File: src/rtl/mul_hilo_ctrl.sv
// mul_hilo_ctrl: sequencing controller for an iterative 32x32 signed multiplier with HI/LO result registers.
//
// Ports:
//   clk, rst          clock and asynchronous active-high reset
//   start             multiply request, only sampled in IDLE
//   op_a, op_b        signed operands, captured together with an accepted start
//   mul_x, mul_y      registered operands driven to the downstream multiplier
//   mul_load          one-cycle pulse telling the multiplier to clear and restart
//   mul_z             signed 64-bit product returned by the multiplier
//   bus_in            data for direct HI/LO writes
//   hi_wr, lo_wr      direct-write strobes for HI and LO
//   hi_out, lo_out    registered HI and LO values
//   busy              high while a multiply is in progress
//   done              one-cycle pulse marking that HI/LO hold a new product
//
// Optional feature: define MUL_ZERO_SKIP_EN to short-circuit multiplies with a
// zero operand straight to the capture state, writing a zero product.
module mul_hilo_ctrl #(
   parameter int ITERS = 32
) (
   input  logic        clk,
   input  logic        rst,
   input  logic        start,
   input  logic [31:0] op_a,
   input  logic [31:0] op_b,
   output logic [31:0] mul_x,
   output logic [31:0] mul_y,
   output logic        mul_load,
   input  logic [63:0] mul_z,
   input  logic [31:0] bus_in,
   input  logic        hi_wr,
   input  logic        lo_wr,
   output logic [31:0] hi_out,
   output logic [31:0] lo_out,
   output logic        busy,
   output logic        done
);
   typedef enum logic [1:0] {IDLE, LOAD, RUN, CAPT} state_t;
   localparam logic [5:0] LAST = 6'(ITERS - 1);
   state_t      state_q, state_d;
   logic [5:0]  cnt_q, cnt_d;
   logic [31:0] x_q, x_d, y_q, y_d, hi_q, hi_d, lo_q, lo_d;
   logic        done_q, done_d, zero_q, zero_d, zero_op;
`ifdef MUL_ZERO_SKIP_EN
   assign zero_op = (op_a == 32'd0) || (op_b == 32'd0);
`else
   assign zero_op = 1'b0;
`endif
   always_comb begin
      state_d = state_q;
      cnt_d   = cnt_q;
      x_d     = x_q;
      y_d     = y_q;
      zero_d  = zero_q;
      done_d  = 1'b0;
      hi_d    = hi_wr ? bus_in : hi_q;
      lo_d    = lo_wr ? bus_in : lo_q;
      case (state_q)
         IDLE: if (start) begin
            x_d     = op_a;
            y_d     = op_b;
            zero_d  = zero_op;
            state_d = zero_op ? CAPT : LOAD;
         end
         LOAD: begin
            cnt_d   = 6'd0;
            state_d = RUN;
         end
         RUN: begin
            cnt_d   = cnt_q + 6'd1;
            state_d = (cnt_q == LAST) ? CAPT : RUN;
         end
         // capture is assigned after the direct writes so it wins a collision
         CAPT: begin
            hi_d    = zero_q ? 32'd0 : mul_z[63:32];
            lo_d    = zero_q ? 32'd0 : mul_z[31:0];
            done_d  = 1'b1;
            state_d = IDLE;
         end
         default: state_d = IDLE;
      endcase
   end
   always_ff @(posedge clk or posedge rst) begin
      if (rst) begin
         state_q <= IDLE;
         cnt_q   <= 6'd0;
         x_q     <= 32'd0;
         y_q     <= 32'd0;
         hi_q    <= 32'd0;
         lo_q    <= 32'd0;
         done_q  <= 1'b0;
         zero_q  <= 1'b0;
      end else begin
         state_q <= state_d;
         cnt_q   <= cnt_d;
         x_q     <= x_d;
         y_q     <= y_d;
         hi_q    <= hi_d;
         lo_q    <= lo_d;
         done_q  <= done_d;
         zero_q  <= zero_d;
      end
   end
   assign mul_x    = x_q;
   assign mul_y    = y_q;
   assign hi_out   = hi_q;
   assign lo_out   = lo_q;
   assign done     = done_q;
   assign mul_load = (state_q == LOAD);
   assign busy     = (state_q != IDLE);
endmodule

File: config.mk
export PLATFORM = ihp-sg13g2
export DESIGN_NAME = mul_hilo_ctrl
export DESIGN_NICKNAME = d
export VERILOG_FILES = /design/src/rtl/mul_hilo_ctrl.sv
export SDC_FILE = /design/constraint.sdc
export NUM_CORES = 1
export LEC_CHECK = 0
export BUFFER_PORTS_ARGS = -buffer_cell sg13g2_buf_2
export CAP_MARGIN = 10
export CORE_ASPECT_RATIO = 0.9
export CORE_MARGIN = 24
export CORE_UTILIZATION = 40
export CTS_CLUSTER_DIAMETER = 40
export DETAILED_ROUTE_END_ITERATION = 8
export GPL_ROUTABILITY_DRIVEN = 0
export GPL_TIMING_DRIVEN = 0
export PLACE_DENSITY = 0.66
export SYNTH_ARGS = -nofsm -noshare
export SYNTH_HDL_FRONTEND = slang
export SYNTH_SLANG_ARGS = --single-unit
export TNS_END_PERCENT = 20
File: constraint.sdc
create_clock -name clk -period 5.3 [get_ports clk]
set_input_delay 1.325 -clock clk [delete_from_list [all_inputs] [get_ports clk]]
set_output_delay 1.325 -clock clk [all_outputs]
set_load 0.01 [all_outputs]
# == Yosys cells after proc, flatten, opt, wreduce, memory -nomap -nowiden ==
# Cells that the tools add are included.
# totals
reg_bits,137
out_inout_bits,131
elab_cells,28
# classes
n_addsub,1
eq_ne,5
muxes,9
n_reduce_logical,6
# op_table
op,n
$mux 32,4
$pmux 6 s2,1
$pmux 2 s4,1
$reduce_bool 2->1,4
$add 6x1->6 const B,1
$eq 6x5->1 const B,1
$eq 2x2->1 const B,2
$eq 2x1->1 const B,1
$logic_not 2->1,1
$mux 1,2
$mux 2,1
$ne 2x2->1 const B,1
$reduce_and 2->1,1

# == Logic depth before layout (Yosys ltp) ==
# Gate-level depths: netlist of the first run.
# logic_depth
word_depth,3
depth_mapped,7
depth_no_buf,3

# == Worst setup path before layout of the first run ==
# OpenSTA, ideal clock, no wires.
# synth_path
kind,input -> register
from,input port start
to,register x_q[0] (netlist: mul_x[0])
setup_time_ns,0.122
t_arrival_ns,1.809
setup_slack_ns,3.369
stages,6
path_cell_list,inv_1 -> or2_1 -> buf_4 -> buf_16 -> buf_16 -> mux2_1
# synth_between
elab_chain_cells,1
# synth_lines
item,line,rtl
"start, declared",23,"input logic start,"
$reduce_and 2->1 (no line),-,
"end signal, assigned",87,x_q <= 32'd0;
"end signal, assigned",96,x_q <= x_d;
"end, declared",42,"logic [31:0] x_q, x_d, y_q, y_d, hi_q, hi_d, lo_q, lo_d;"
# No other way between the ends.
# A chain may end at the register's enable or synchronous reset.

# == Final worst setup path of the first run ==
# layout_path
from,input port start
to,register y_q[11] (netlist: mul_y[11])
# layout_between
elab_chain_cells,1
# layout_lines
item,line,rtl
$reduce_and 2->1 (no line),-,
"end signal, assigned",97,y_q <= y_d;
"end, declared",42,
# No other way between the ends.

==> flow_summary_export.csv, run 1 <==
group,metric,value,unit
run_status,outcome,"finished, violations left",
run_status,violations,"max-fanout violations",
synthesis,synthCells,534,
worst_setup_path,cp-startpoint,"start",
power_and_ir_drop,p_leak,803,nW
detailed_routing,wl_per_cell,35.7,um
cells_and_area,nFillCells,1375,
sta,final.setup.tns,0,ns
floorplanning,coreArea,26400,sq um
detailed_routing,drt-initial-drc-count,264,
cells_and_area,area_growth,42.2,%
synthesis,yosysWarningCount,1,
cells_and_area,fin_util,0.593,
floorplanning,start_util,0.417,
floorplanning,ios,296,
detailed_routing,route.final.wire_length,33.8,mm
clock_network,cts_hold_buf,0,
sta,layout_min_cycle_time,2.44,ns
worst_setup_path,r2r_cells,9,
global_routing,grt_pass1_vias,5947,
clock_network,cts_buffer_depth,3,
worst_hold_path,hold_path_end,"state_q[0]",
worst_hold_path,hold_depth,1,
sta,hold_viol,0,
detailed_routing,vias,5424,
detailed_routing,via_per_inst,5.74,
detailed_routing,ant_nets,0,
sta,slew_violations,0,
worst_setup_path,critical_path_peak_fanout,8,
sta,fin_skew,0.00493,ns
worst_hold_path,hold_class,"reg -> reg",
clock_network,htree_levels,5,
worst_setup_path,reg2reg_from,"state_q[1]",
worst_setup_path,reg2reg_slack,3.54,ns
placed_design,io_buffers,293,
sta,grt_setup_unrepaired,"false",
worst_setup_path,crit_type,"in -> reg",
power_and_ir_drop,p_per_area,292,nW/um^2
sta,drv_fanout,1,
power_and_ir_drop,ir_drop,4.21,mV
synthesis,synthTopCellsByArea,"dfrbpq_1 (61%), mux2_1 (11%), a21oi_1 (11%)",
cells_and_area,most-common-layout-cells,"buf_2 (310), dfrbpq_1 (137), a21oi_1 (129)",
synthesis,synth.distinct_cells,22,
global_routing,grt_use_total,0.0955,
sta,min_period_over_period,0.461,
worst_setup_path,r2r_end,"mul_y[11]",
sta,tightest_slew,0.525,ns
cells_and_area,final_common_cell,"buf_2",
cells_and_area,antenna_cells,0,
clock_network,cts.repair.resized,0,
floorplanning,taps,0,
synthesis,synth_largest_area_cell,"dfrbpq_1",
clock_network,clock_latency,0.37,ns
worst_setup_path,startpoint_type,"input port",
synthesis,syn_nets,699,
sta,slew-limit-headroom,0.791,
cells_and_area,final_nets,1103,
worst_setup_path,critPathRequiredTime,5.54,ns
floorplanning,dieArea,45800,sq um
synthesis,synth_top_cell_area_share,0.609,
synthesis,synth.cell_area,11000,sq um
synthesis,synth.avg_cell_area,20.6,sq um
global_routing,grt_pass1_wl,47.4,mm
job,cap_violations,0,
synthesis,ys_seq_elements,137,
floorplanning,die_w,223,um
clock_network,cts_buffers,49,
synthesis,ys_seq_area_frac,0.609,
placed_design,dp_hpwl,27.5,mm
global_routing,antenna_found_initial,0,
sta,fmax,410,MHz
power_and_ir_drop,power,4.58,mW
synthesis,synth_ff_type,"dfrbpq_1",
cells_and_area,drive_gt1_frac,0.389,
clock_network,cts_setup_buffers,0,
detailed_routing,firstDrtPassIters,4,
worst_hold_path,hold_start,"cnt_q[5]",
placed_design,dp_worst_setup_slack,2.48,ns
clock_network,cts_root_buf,"buf_8",
global_routing,grt_max_degree,17,
sta,setup_viol,0,
clock_network,clkTransAtPathRegs,0.03,ns
clock_network,cts_tree,"built",
global_routing,overflow,0,
floorplanning,die_y,205,um
clock_network,cts.sinks,137,
detailed_routing,drc,0,
worst_setup_path,cp-end-kind,"flop",
sta,fin_ws,2.86,ns
worst_setup_path,crit_arrival,2.68,ns
floorplanning,fp-row-count,40,
[flip-flops by register name, indices dropped and copies added (netlist names)]
| register | cells |
|---|---|
| hi_out | 32 |
| lo_out | 32 |
| mul_x | 32 |
| mul_y | 32 |
| cnt_q | 6 |
| state_q | 2 |
| done | 1 |
[metrics by stage]
stage          cells  hold slack [ns]  cell area (sq um)
4_1_cts          945            0.295              15700
3_5_place_dp     887            0.288              14100
6_report         945            0.289              15700
5_1_grt          945            0.312              15700
3_3_place_gp     827            0.275              13700
2_1_floorplan    534            0.267              11000
[synth_stat cells, types with 2 or more instances]
library cell	instances
buf_4	3
nand2_1	3
a21oi_1	129
mux2_1	66
dfrbpq_1	137
buf_16	6
inv_1	4
xor2_1	2
buf_2	17
nor2_1	64
or2_1	3
o21ai_1	5
nand3_1	6
nor3_1	2
nand2b_1	2
nor2b_1	66
buf_1	14
[how the worst max path moves through the flow]
| stage | to | cells after the start |
|---|---|---|
| final | mul_y[11] | 9 |
| after global routing | mul_load | 4 |
| after CTS | mul_load | 4 |
| after detailed placement | mul_y[13] | 9 |
| after global placement | mul_x[10] | 2 |
| after floorplan | cnt_q[0] | 1 |
[worst max-delay path, stage by stage]
cell and delay (ns):
buf_2 0.06, inv_1 0.03, or2_1 0.07, buf_4 0.09
buf_16 0.07, buf_1 0.41, buf_16 0.19, buf_1 0.22
mux2_1 0.22
[logic make-up after synthesis]
logic type | share of synthesized area
AO/OA/AOI/OAI | 0.113
XOR/XNOR | 0.00264
buffers and inverters | 0.0539
flip-flops | 0.609
multiplexers | 0.109
AND/OR/NAND/NOR | 0.113
[per-layer routing]
layer / track usage / up-vias / wire [um]
Metal1: - / 2757 / -
Metal2: 0.212 / 2592 / 16300
Metal3: 0.172 / 73 / 17000
Metal4: 0.00115 / 2 / 422
Metal5: 0 / - / 70
[where the power goes]
part	switching, mW	internal, mW
sequential	0.148	1.99
combinational	0.528	0.627
clock	0.381	0.898
total	1.06	3.52
[cell type report]
class | count | area [sq um] | area share
inverters | 4 | 21.8 | 0.00139
flip-flops and latches | 137 | 6710 | 0.429
clock inverters | 9 | 49.0 | 0.00313
plain buffers | 40 | 572 | 0.0365
multi-input cells | 353 | 3710 | 0.237
repair buffers | 353 | 3090 | 0.198
clock buffers | 49 | 1500 | 0.0960
No activity file was read; power rests on OpenSTA's default activity.
==> inputs of run 2 (changes only) <==
Settings changed: PLACE_DENSITY 0.66 to 0.69.
Clock period 5.3 ns to 2.09 ns, I/O delays scaled along.
==> run 2 against run 1 <==
  * The run still ends with max-fanout violations unresolved
  * Core utilization about the same
  * Register-to-register slack lost 3.1 ns
  * Final area barely moved
  * Wire length shrank 2.3%
  * Non-clock buffer count unchanged
  * Highest routed layer is now Metal4
  * Hold slack better by 0.0072 ns
  * Largest power group unchanged
  * Die area unchanged
  * Critical path depth stayed put
  * First-iteration DRC count grew 8.0%
  * Critical path type is now reg -> reg
  * Clock power rose to 2.5 times the previous value
  * Sequential share of layout area is essentially flat
==> flow_summary_export.csv, run 2 (synthesis gave the netlist of run 1 again) <==
group,metric,value,unit
worst_setup_path,r2r_end,"mul_y[21]",
sta,grt_setup_unrepaired,"false",
global_routing,grt_use_total,0.0934,
cells_and_area,fin_area,15700,sq um
floorplanning,die_y,205,um
sta,holdWs,0.297,ns
detailed_routing,wl_metal2,15.2,mm
clock_network,cts_root_buf,"buf_8",
floorplanning,fp-row-count,40,
floorplanning,dieArea,45800,sq um
floorplanning,ios,296,
placed_design,place_inst,887,
global_routing,grt_max_degree,17,
worst_hold_path,hold_depth,1,
clock_network,cts_buffers,49,
worst_setup_path,critical_path_peak_fanout,8,
detailed_routing,drc,0,
power_and_ir_drop,pwr-share-comb,0.251,
clock_network,clkTransAtPathRegs,0.03,ns
worst_hold_path,hold_class,"reg -> reg",
worst_setup_path,critPathRequiredTime,2.34,ns
worst_setup_path,crit_arrival,1.94,ns
clock_network,cts.repair.resized,0,
worst_setup_path,path_cells,"buf_4 -> or2_1 -> or2_1 -> buf_4 -> buf_16 -> buf_1 -> buf_16 -> buf_1 -> mux2_1",
worst_setup_path,crit_slowest_cell,"buf_1",
worst_hold_path,hold_start,"cnt_q[5]",
global_routing,grt_pass1_vias,5729,
detailed_routing,drt-initial-drc-count,285,
floorplanning,die_w,223,um
sta,min_period_over_period,0.812,
sta,slew_violations,0,
worst_hold_path,hold_path_end,"state_q[0]",
sta,setup_viol,0,
detailed_routing,ant_nets,0,
power_and_ir_drop,seqPwrFrac,0.468,
detailed_routing,via_per_inst,5.46,
cells_and_area,antenna_cells,0,
worst_setup_path,startpoint_type,"flop",
worst_setup_path,critPathMaxStageDelay,0.36,ns
sta,drv_fanout,1,
cells_and_area,drive_gt1_frac,0.390,
cells_and_area,final_common_cell,"buf_2",
clock_network,cts_setup_buffers,0,
worst_setup_path,reg2reg_slack,0.39,ns
placed_design,dpl_cell_area,14100,sq um
global_routing,grt_pass1_wl,45.9,mm
detailed_routing,route.final.wire_length,33.0,mm
run_status,violations,"max-fanout violations",
sta,final.setup.tns,0,ns
detailed_routing,top_layer,"Metal4",
cells_and_area,final_nets,1103,
power_and_ir_drop,p_leak,797,nW
worst_setup_path,cp-end-kind,"flop",
worst_setup_path,critPathTopFamily,"buffers and inverters",
power_and_ir_drop,p_per_area,739,nW/um^2
clock_network,htree_levels,5,
floorplanning,start_util,0.417,
detailed_routing,firstDrtPassIters,4,
cells_and_area,fin_util,0.593,
sta,layout_min_cycle_time,1.70,ns
worst_setup_path,reg2reg_from,"state_q[1]",
power_and_ir_drop,power.internal,8.92,mW
power_and_ir_drop,clkPwrFrac,0.281,
clock_network,cts_buffer_depth,3,
power_and_ir_drop,ir_drop,7.35,mV
job,cap_violations,0,
power_and_ir_drop,power,11.6,mW
floorplanning,coreArea,26400,sq um
global_routing,overflow,0,
global_routing,antenna_found_initial,0,
floorplanning,taps,0,
worst_setup_path,crit_buf_inv,6,
cells_and_area,area_growth,42.2,%
detailed_routing,wl_per_cell,34.9,um
cells_and_area,nFillCells,1402,
run_status,outcome,"finished, violations left",
detailed_routing,wl_metal3,17.4,mm
sta,fmax,590,MHz
power_and_ir_drop,p_sw,2.65,mW
detailed_routing,vias,5158,
placed_design,dp_hpwl,27.3,mm
cells_and_area,most-common-layout-cells,"buf_2 (310), dfrbpq_1 (137), a21oi_1 (129)",
placed_design,dp_worst_setup_slack,0.105,ns
detailed_routing,wl_metal4,338,um
worst_setup_path,crit_type,"reg -> reg",
sta,fin_skew,0.00487,ns
clock_network,cts_tree,"built",
clock_network,cts.sinks,137,
cells_and_area,layout.cells.non_filler,945,
sta,fin_ws,0.394,ns
clock_network,clock_latency,0.37,ns
sta,slew-limit-headroom,0.816,
sta,hold_viol,0,
placed_design,io_buffers,293,
power_and_ir_drop,p_sw_frac,0.229,
clock_network,cts_hold_buf,0,
sta,tightest_slew,0.461,ns
worst_setup_path,r2r_cells,9,
==> run 2: how the worst max path moves through the flow <==
stage                from        end  slack, ns  cells past startpoint
4_1_cts        state_q[1]  mul_x[11]       0.36                      9
5_1_grt        state_q[1]  mul_y[21]       0.28                      9
6_report       state_q[1]  mul_y[21]       0.39                      9
3_5_place_dp        start  mul_y[21]       0.10                      9
3_3_place_gp          rst  hi_out[2]      -0.43                      2
2_1_floorplan         rst   cnt_q[0]       0.16                      1
==> run 2: power groups by stage <==
stage / logic [mW] / clock network [mW] / registers [mW]
floorplan: 1.32 / 0 / 5.60
global placement: 2.82 / 0 / 5.42
detailed placement: 2.95 / 0 / 5.41
CTS: 2.93 / 3.27 / 5.42
global route: 3.12 / 3.40 / 5.50
finish: 2.90 / 3.25 / 5.42
==> run 2: area by class of cell <==
cell class                 count  area (sq um)  share of cell area
clock buffer                  49          1500              0.0960
buffer                        40           572              0.0365
inverter                       4          23.6             0.00151
timing repair buffer         353          3090               0.198
sequential                   137          6710               0.429
clock inverter                 9          49.0             0.00313
multi-input combinational    353          3710               0.237
==> run 2: metal layers <==
layer | up-vias | global-route usage
Metal5 | - | 0
Metal4 | 0 | 0
Metal3 | 59 | 0.177
Metal2 | 2340 | 0.197
Metal1 | 2759 | -
==> inputs of run 3 (changes only) <==
Clock period 2.09 ns to 1.4 ns, I/O delays scaled along.
==> run 3 against run 2 <==
  * The run still ends with max-fanout violations unresolved
  * Sequential power increased by 49%
  * First-iteration DRC count down 31%
  * Register-to-register slack got worse by 0.25 ns
  * Die area stayed put
  * Sequential cell count unchanged
  * Largest cell class unchanged
  * Highest routed layer is now Metal5
==> flow_summary_export.csv, run 3 (synthesis gave the netlist of run 1 again) <==
group,metric,value,unit
cells_and_area,drive_gt1_frac,0.404,
detailed_routing,wl_per_cell,34.5,um
worst_hold_path,hold_depth,3,
global_routing,use_metal4,0,
floorplanning,coreArea,26400,sq um
sta,slew-limit-headroom,0.896,
sta,holdWs,0.156,ns
detailed_routing,firstDrtPassIters,4,
clock_network,cts_hold_buf,0,
power_and_ir_drop,seqPwrFrac,0.469,
detailed_routing,route.final.wire_length,32.7,mm
placed_design,dp_hpwl,27.0,mm
worst_setup_path,cp-end-kind,"output pin",
floorplanning,die_w,223,um
worst_hold_path,hold_path_end,"hi_out[24]",
sta,grt_setup_unrepaired,"true",
worst_setup_path,crit_type,"reg -> out",
sta,setup_viol,0,
run_status,outcome,"finished, violations left",
clock_network,clock_latency,0.37,ns
worst_setup_path,crit_slowest_cell,"dfrbpq_1",
global_routing,grt_max_degree,17,
clock_network,cts_buffer_depth,3,
power_and_ir_drop,clkPwrFrac,0.279,
worst_setup_path,timing.critical_path.mode_cell,"buf_2",
clock_network,cts_root_buf,"buf_8",
global_routing,antenna_found_initial,0,
worst_setup_path,critPathTopFamily,"buffers and inverters",
cells_and_area,fin_util,0.595,
worst_setup_path,path_cells,"buf_2 -> buf_4 -> nor2b_2 -> buf_2",
sta,fin_ws,0.0715,ns
cells_and_area,most-common-layout-cells,"buf_2 (321), dfrbpq_1 (137), a21oi_1 (129)",
global_routing,grt_pass1_vias,5808,
cells_and_area,area_growth,42.8,%
clock_network,clkTransAtPathRegs,0.03,ns
run_status,violations,"max-fanout violations",
worst_setup_path,reg2reg_from,"state_q[0]",
detailed_routing,drt-initial-drc-count,197,
floorplanning,taps,0,
sta,min_period_over_period,0.949,
sta,fin_skew,0.00923,ns
worst_setup_path,startpoint_type,"flop",
cells_and_area,antenna_cells,0,
sta,slew_violations,0,
worst_setup_path,crit_arrival,0.98,ns
power_and_ir_drop,power.internal,13.3,mW
clock_network,cts_tree,"built",
sta,drv_fanout,1,
cells_and_area,final_common_cell,"buf_2",
worst_setup_path,critPathRequiredTime,1.05,ns
power_and_ir_drop,p_sw_frac,0.226,
detailed_routing,ant_nets,0,
placed_design,place_inst,888,
global_routing,grt_pass1_wl,46.0,mm
job,cap_violations,0,
floorplanning,start_util,0.417,
cells_and_area,final_nets,1105,
floorplanning,fp-row-count,40,
worst_hold_path,hold_class,"in -> reg",
placed_design,dp_worst_setup_slack,-0.490,ns
global_routing,grt.busiest_layer,"Metal2",
floorplanning,die_y,205,um
sta,hold_viol,0,
sta,final.setup.tns,0,ns
worst_setup_path,r2r_cells,9,
power_and_ir_drop,ir_drop,10.7,mV
sta,fmax,753,MHz
clock_network,htree_levels,5,
worst_setup_path,reg2reg_slack,0.14,ns
global_routing,use_metal2,0.200,
worst_hold_path,hold_start,"mul_z[56]",
detailed_routing,vias,5287,
floorplanning,ios,296,
worst_setup_path,crit_buf_inv,3,
sta,layout_min_cycle_time,1.33,ns
power_and_ir_drop,p_leak,807,nW
worst_setup_path,critPathMaxStageDelay,0.18,ns
power_and_ir_drop,p_per_area,1100,nW/um^2
placed_design,io_buffers,293,
detailed_routing,via_per_inst,5.58,
floorplanning,dieArea,45800,sq um
power_and_ir_drop,pwr-share-comb,0.252,
cells_and_area,layout.cells.non_filler,947,
clock_network,cts_buffers,49,
sta,tightest_slew,0.260,ns
global_routing,grt_use_total,0.0924,
global_routing,overflow,0,
global_routing,grt_use_metal3,0.171,
clock_network,cts.sinks,137,
worst_setup_path,critical_path_peak_fanout,8,
worst_setup_path,r2r_end,"lo_out[5]",
detailed_routing,drc,0,
power_and_ir_drop,p_sw,3.90,mW
-- run 3: cell types whose count changed in the layout (fill, tap and decap cells not counted), sizes merged --
cell,before,now
buf,442,444
-- run 3: worst max path at each step --
stage	startpoint	end	slack, ns	cells after the start
3_3_place_gp	rst	mul_y[26]	-0.11	2
6_report	state_q[0]	mul_load	0.07	4
5_1_grt	state_q[0]	mul_load	-0.007	4
4_1_cts	state_q[1]	mul_x[15]	0.02	9
3_5_place_dp	start	mul_y[18]	-0.49	9
2_1_floorplan	rst	cnt_q[0]	0.25	1
-- run 3: layout make-up --
type,count,area (sq um)
multi-input cells,353,3710
fillers,1350,10700
repair buffers,355,3150
flip-flops and latches,137,6710
inverters,4,27.2
clock buffers,49,1500
clock inverters,9,49.0
plain buffers,40,572
-- run 3: through the flow --
step | cell area (sq um) | total power [mW]
finish | 15700 | 17.3
CTS | 15700 | 17.3
global route | 15700 | 17.9
detailed placement | 14100 | 12.5
floorplan | 11000 | 10.3
global placement | 13700 | 12.3
-- run 3: tightest hold or removal path: stages --
cell     delay [ns]
buf_2          0.05
nor2_1         0.03
a21oi_1        0.03
-- run 3: per-layer routing --
| layer | up-vias | part of all wire | routed length [um] |
|---|---|---|---|
| Metal1 | 2766 | - | - |
| Metal2 | 2447 | 0.48 | 15600 |
| Metal3 | 62 | 0.51 | 16800 |
| Metal4 | 12 | 0.0050 | 162 |
| Metal5 | - | 0.0044 | 144 |
-- run 3: timing repair --
action / 4_1_cts / 5_1_grt
setup buffers: 0 / 1
cloned: 0 / 0
gates resized for setup: 11 / 6
setup endpoints to repair: 74 / 73
-- run 3: power by group through the flow --
stage	registers [mW]	clock network, mW	logic, mW
4_1_cts	8.09	4.84	4.38
6_report	8.08	4.82	4.35
5_1_grt	8.22	5.04	4.68
3_5_place_dp	8.08	0	4.41
3_3_place_gp	8.07	0	4.20
2_1_floorplan	8.35	0	1.97
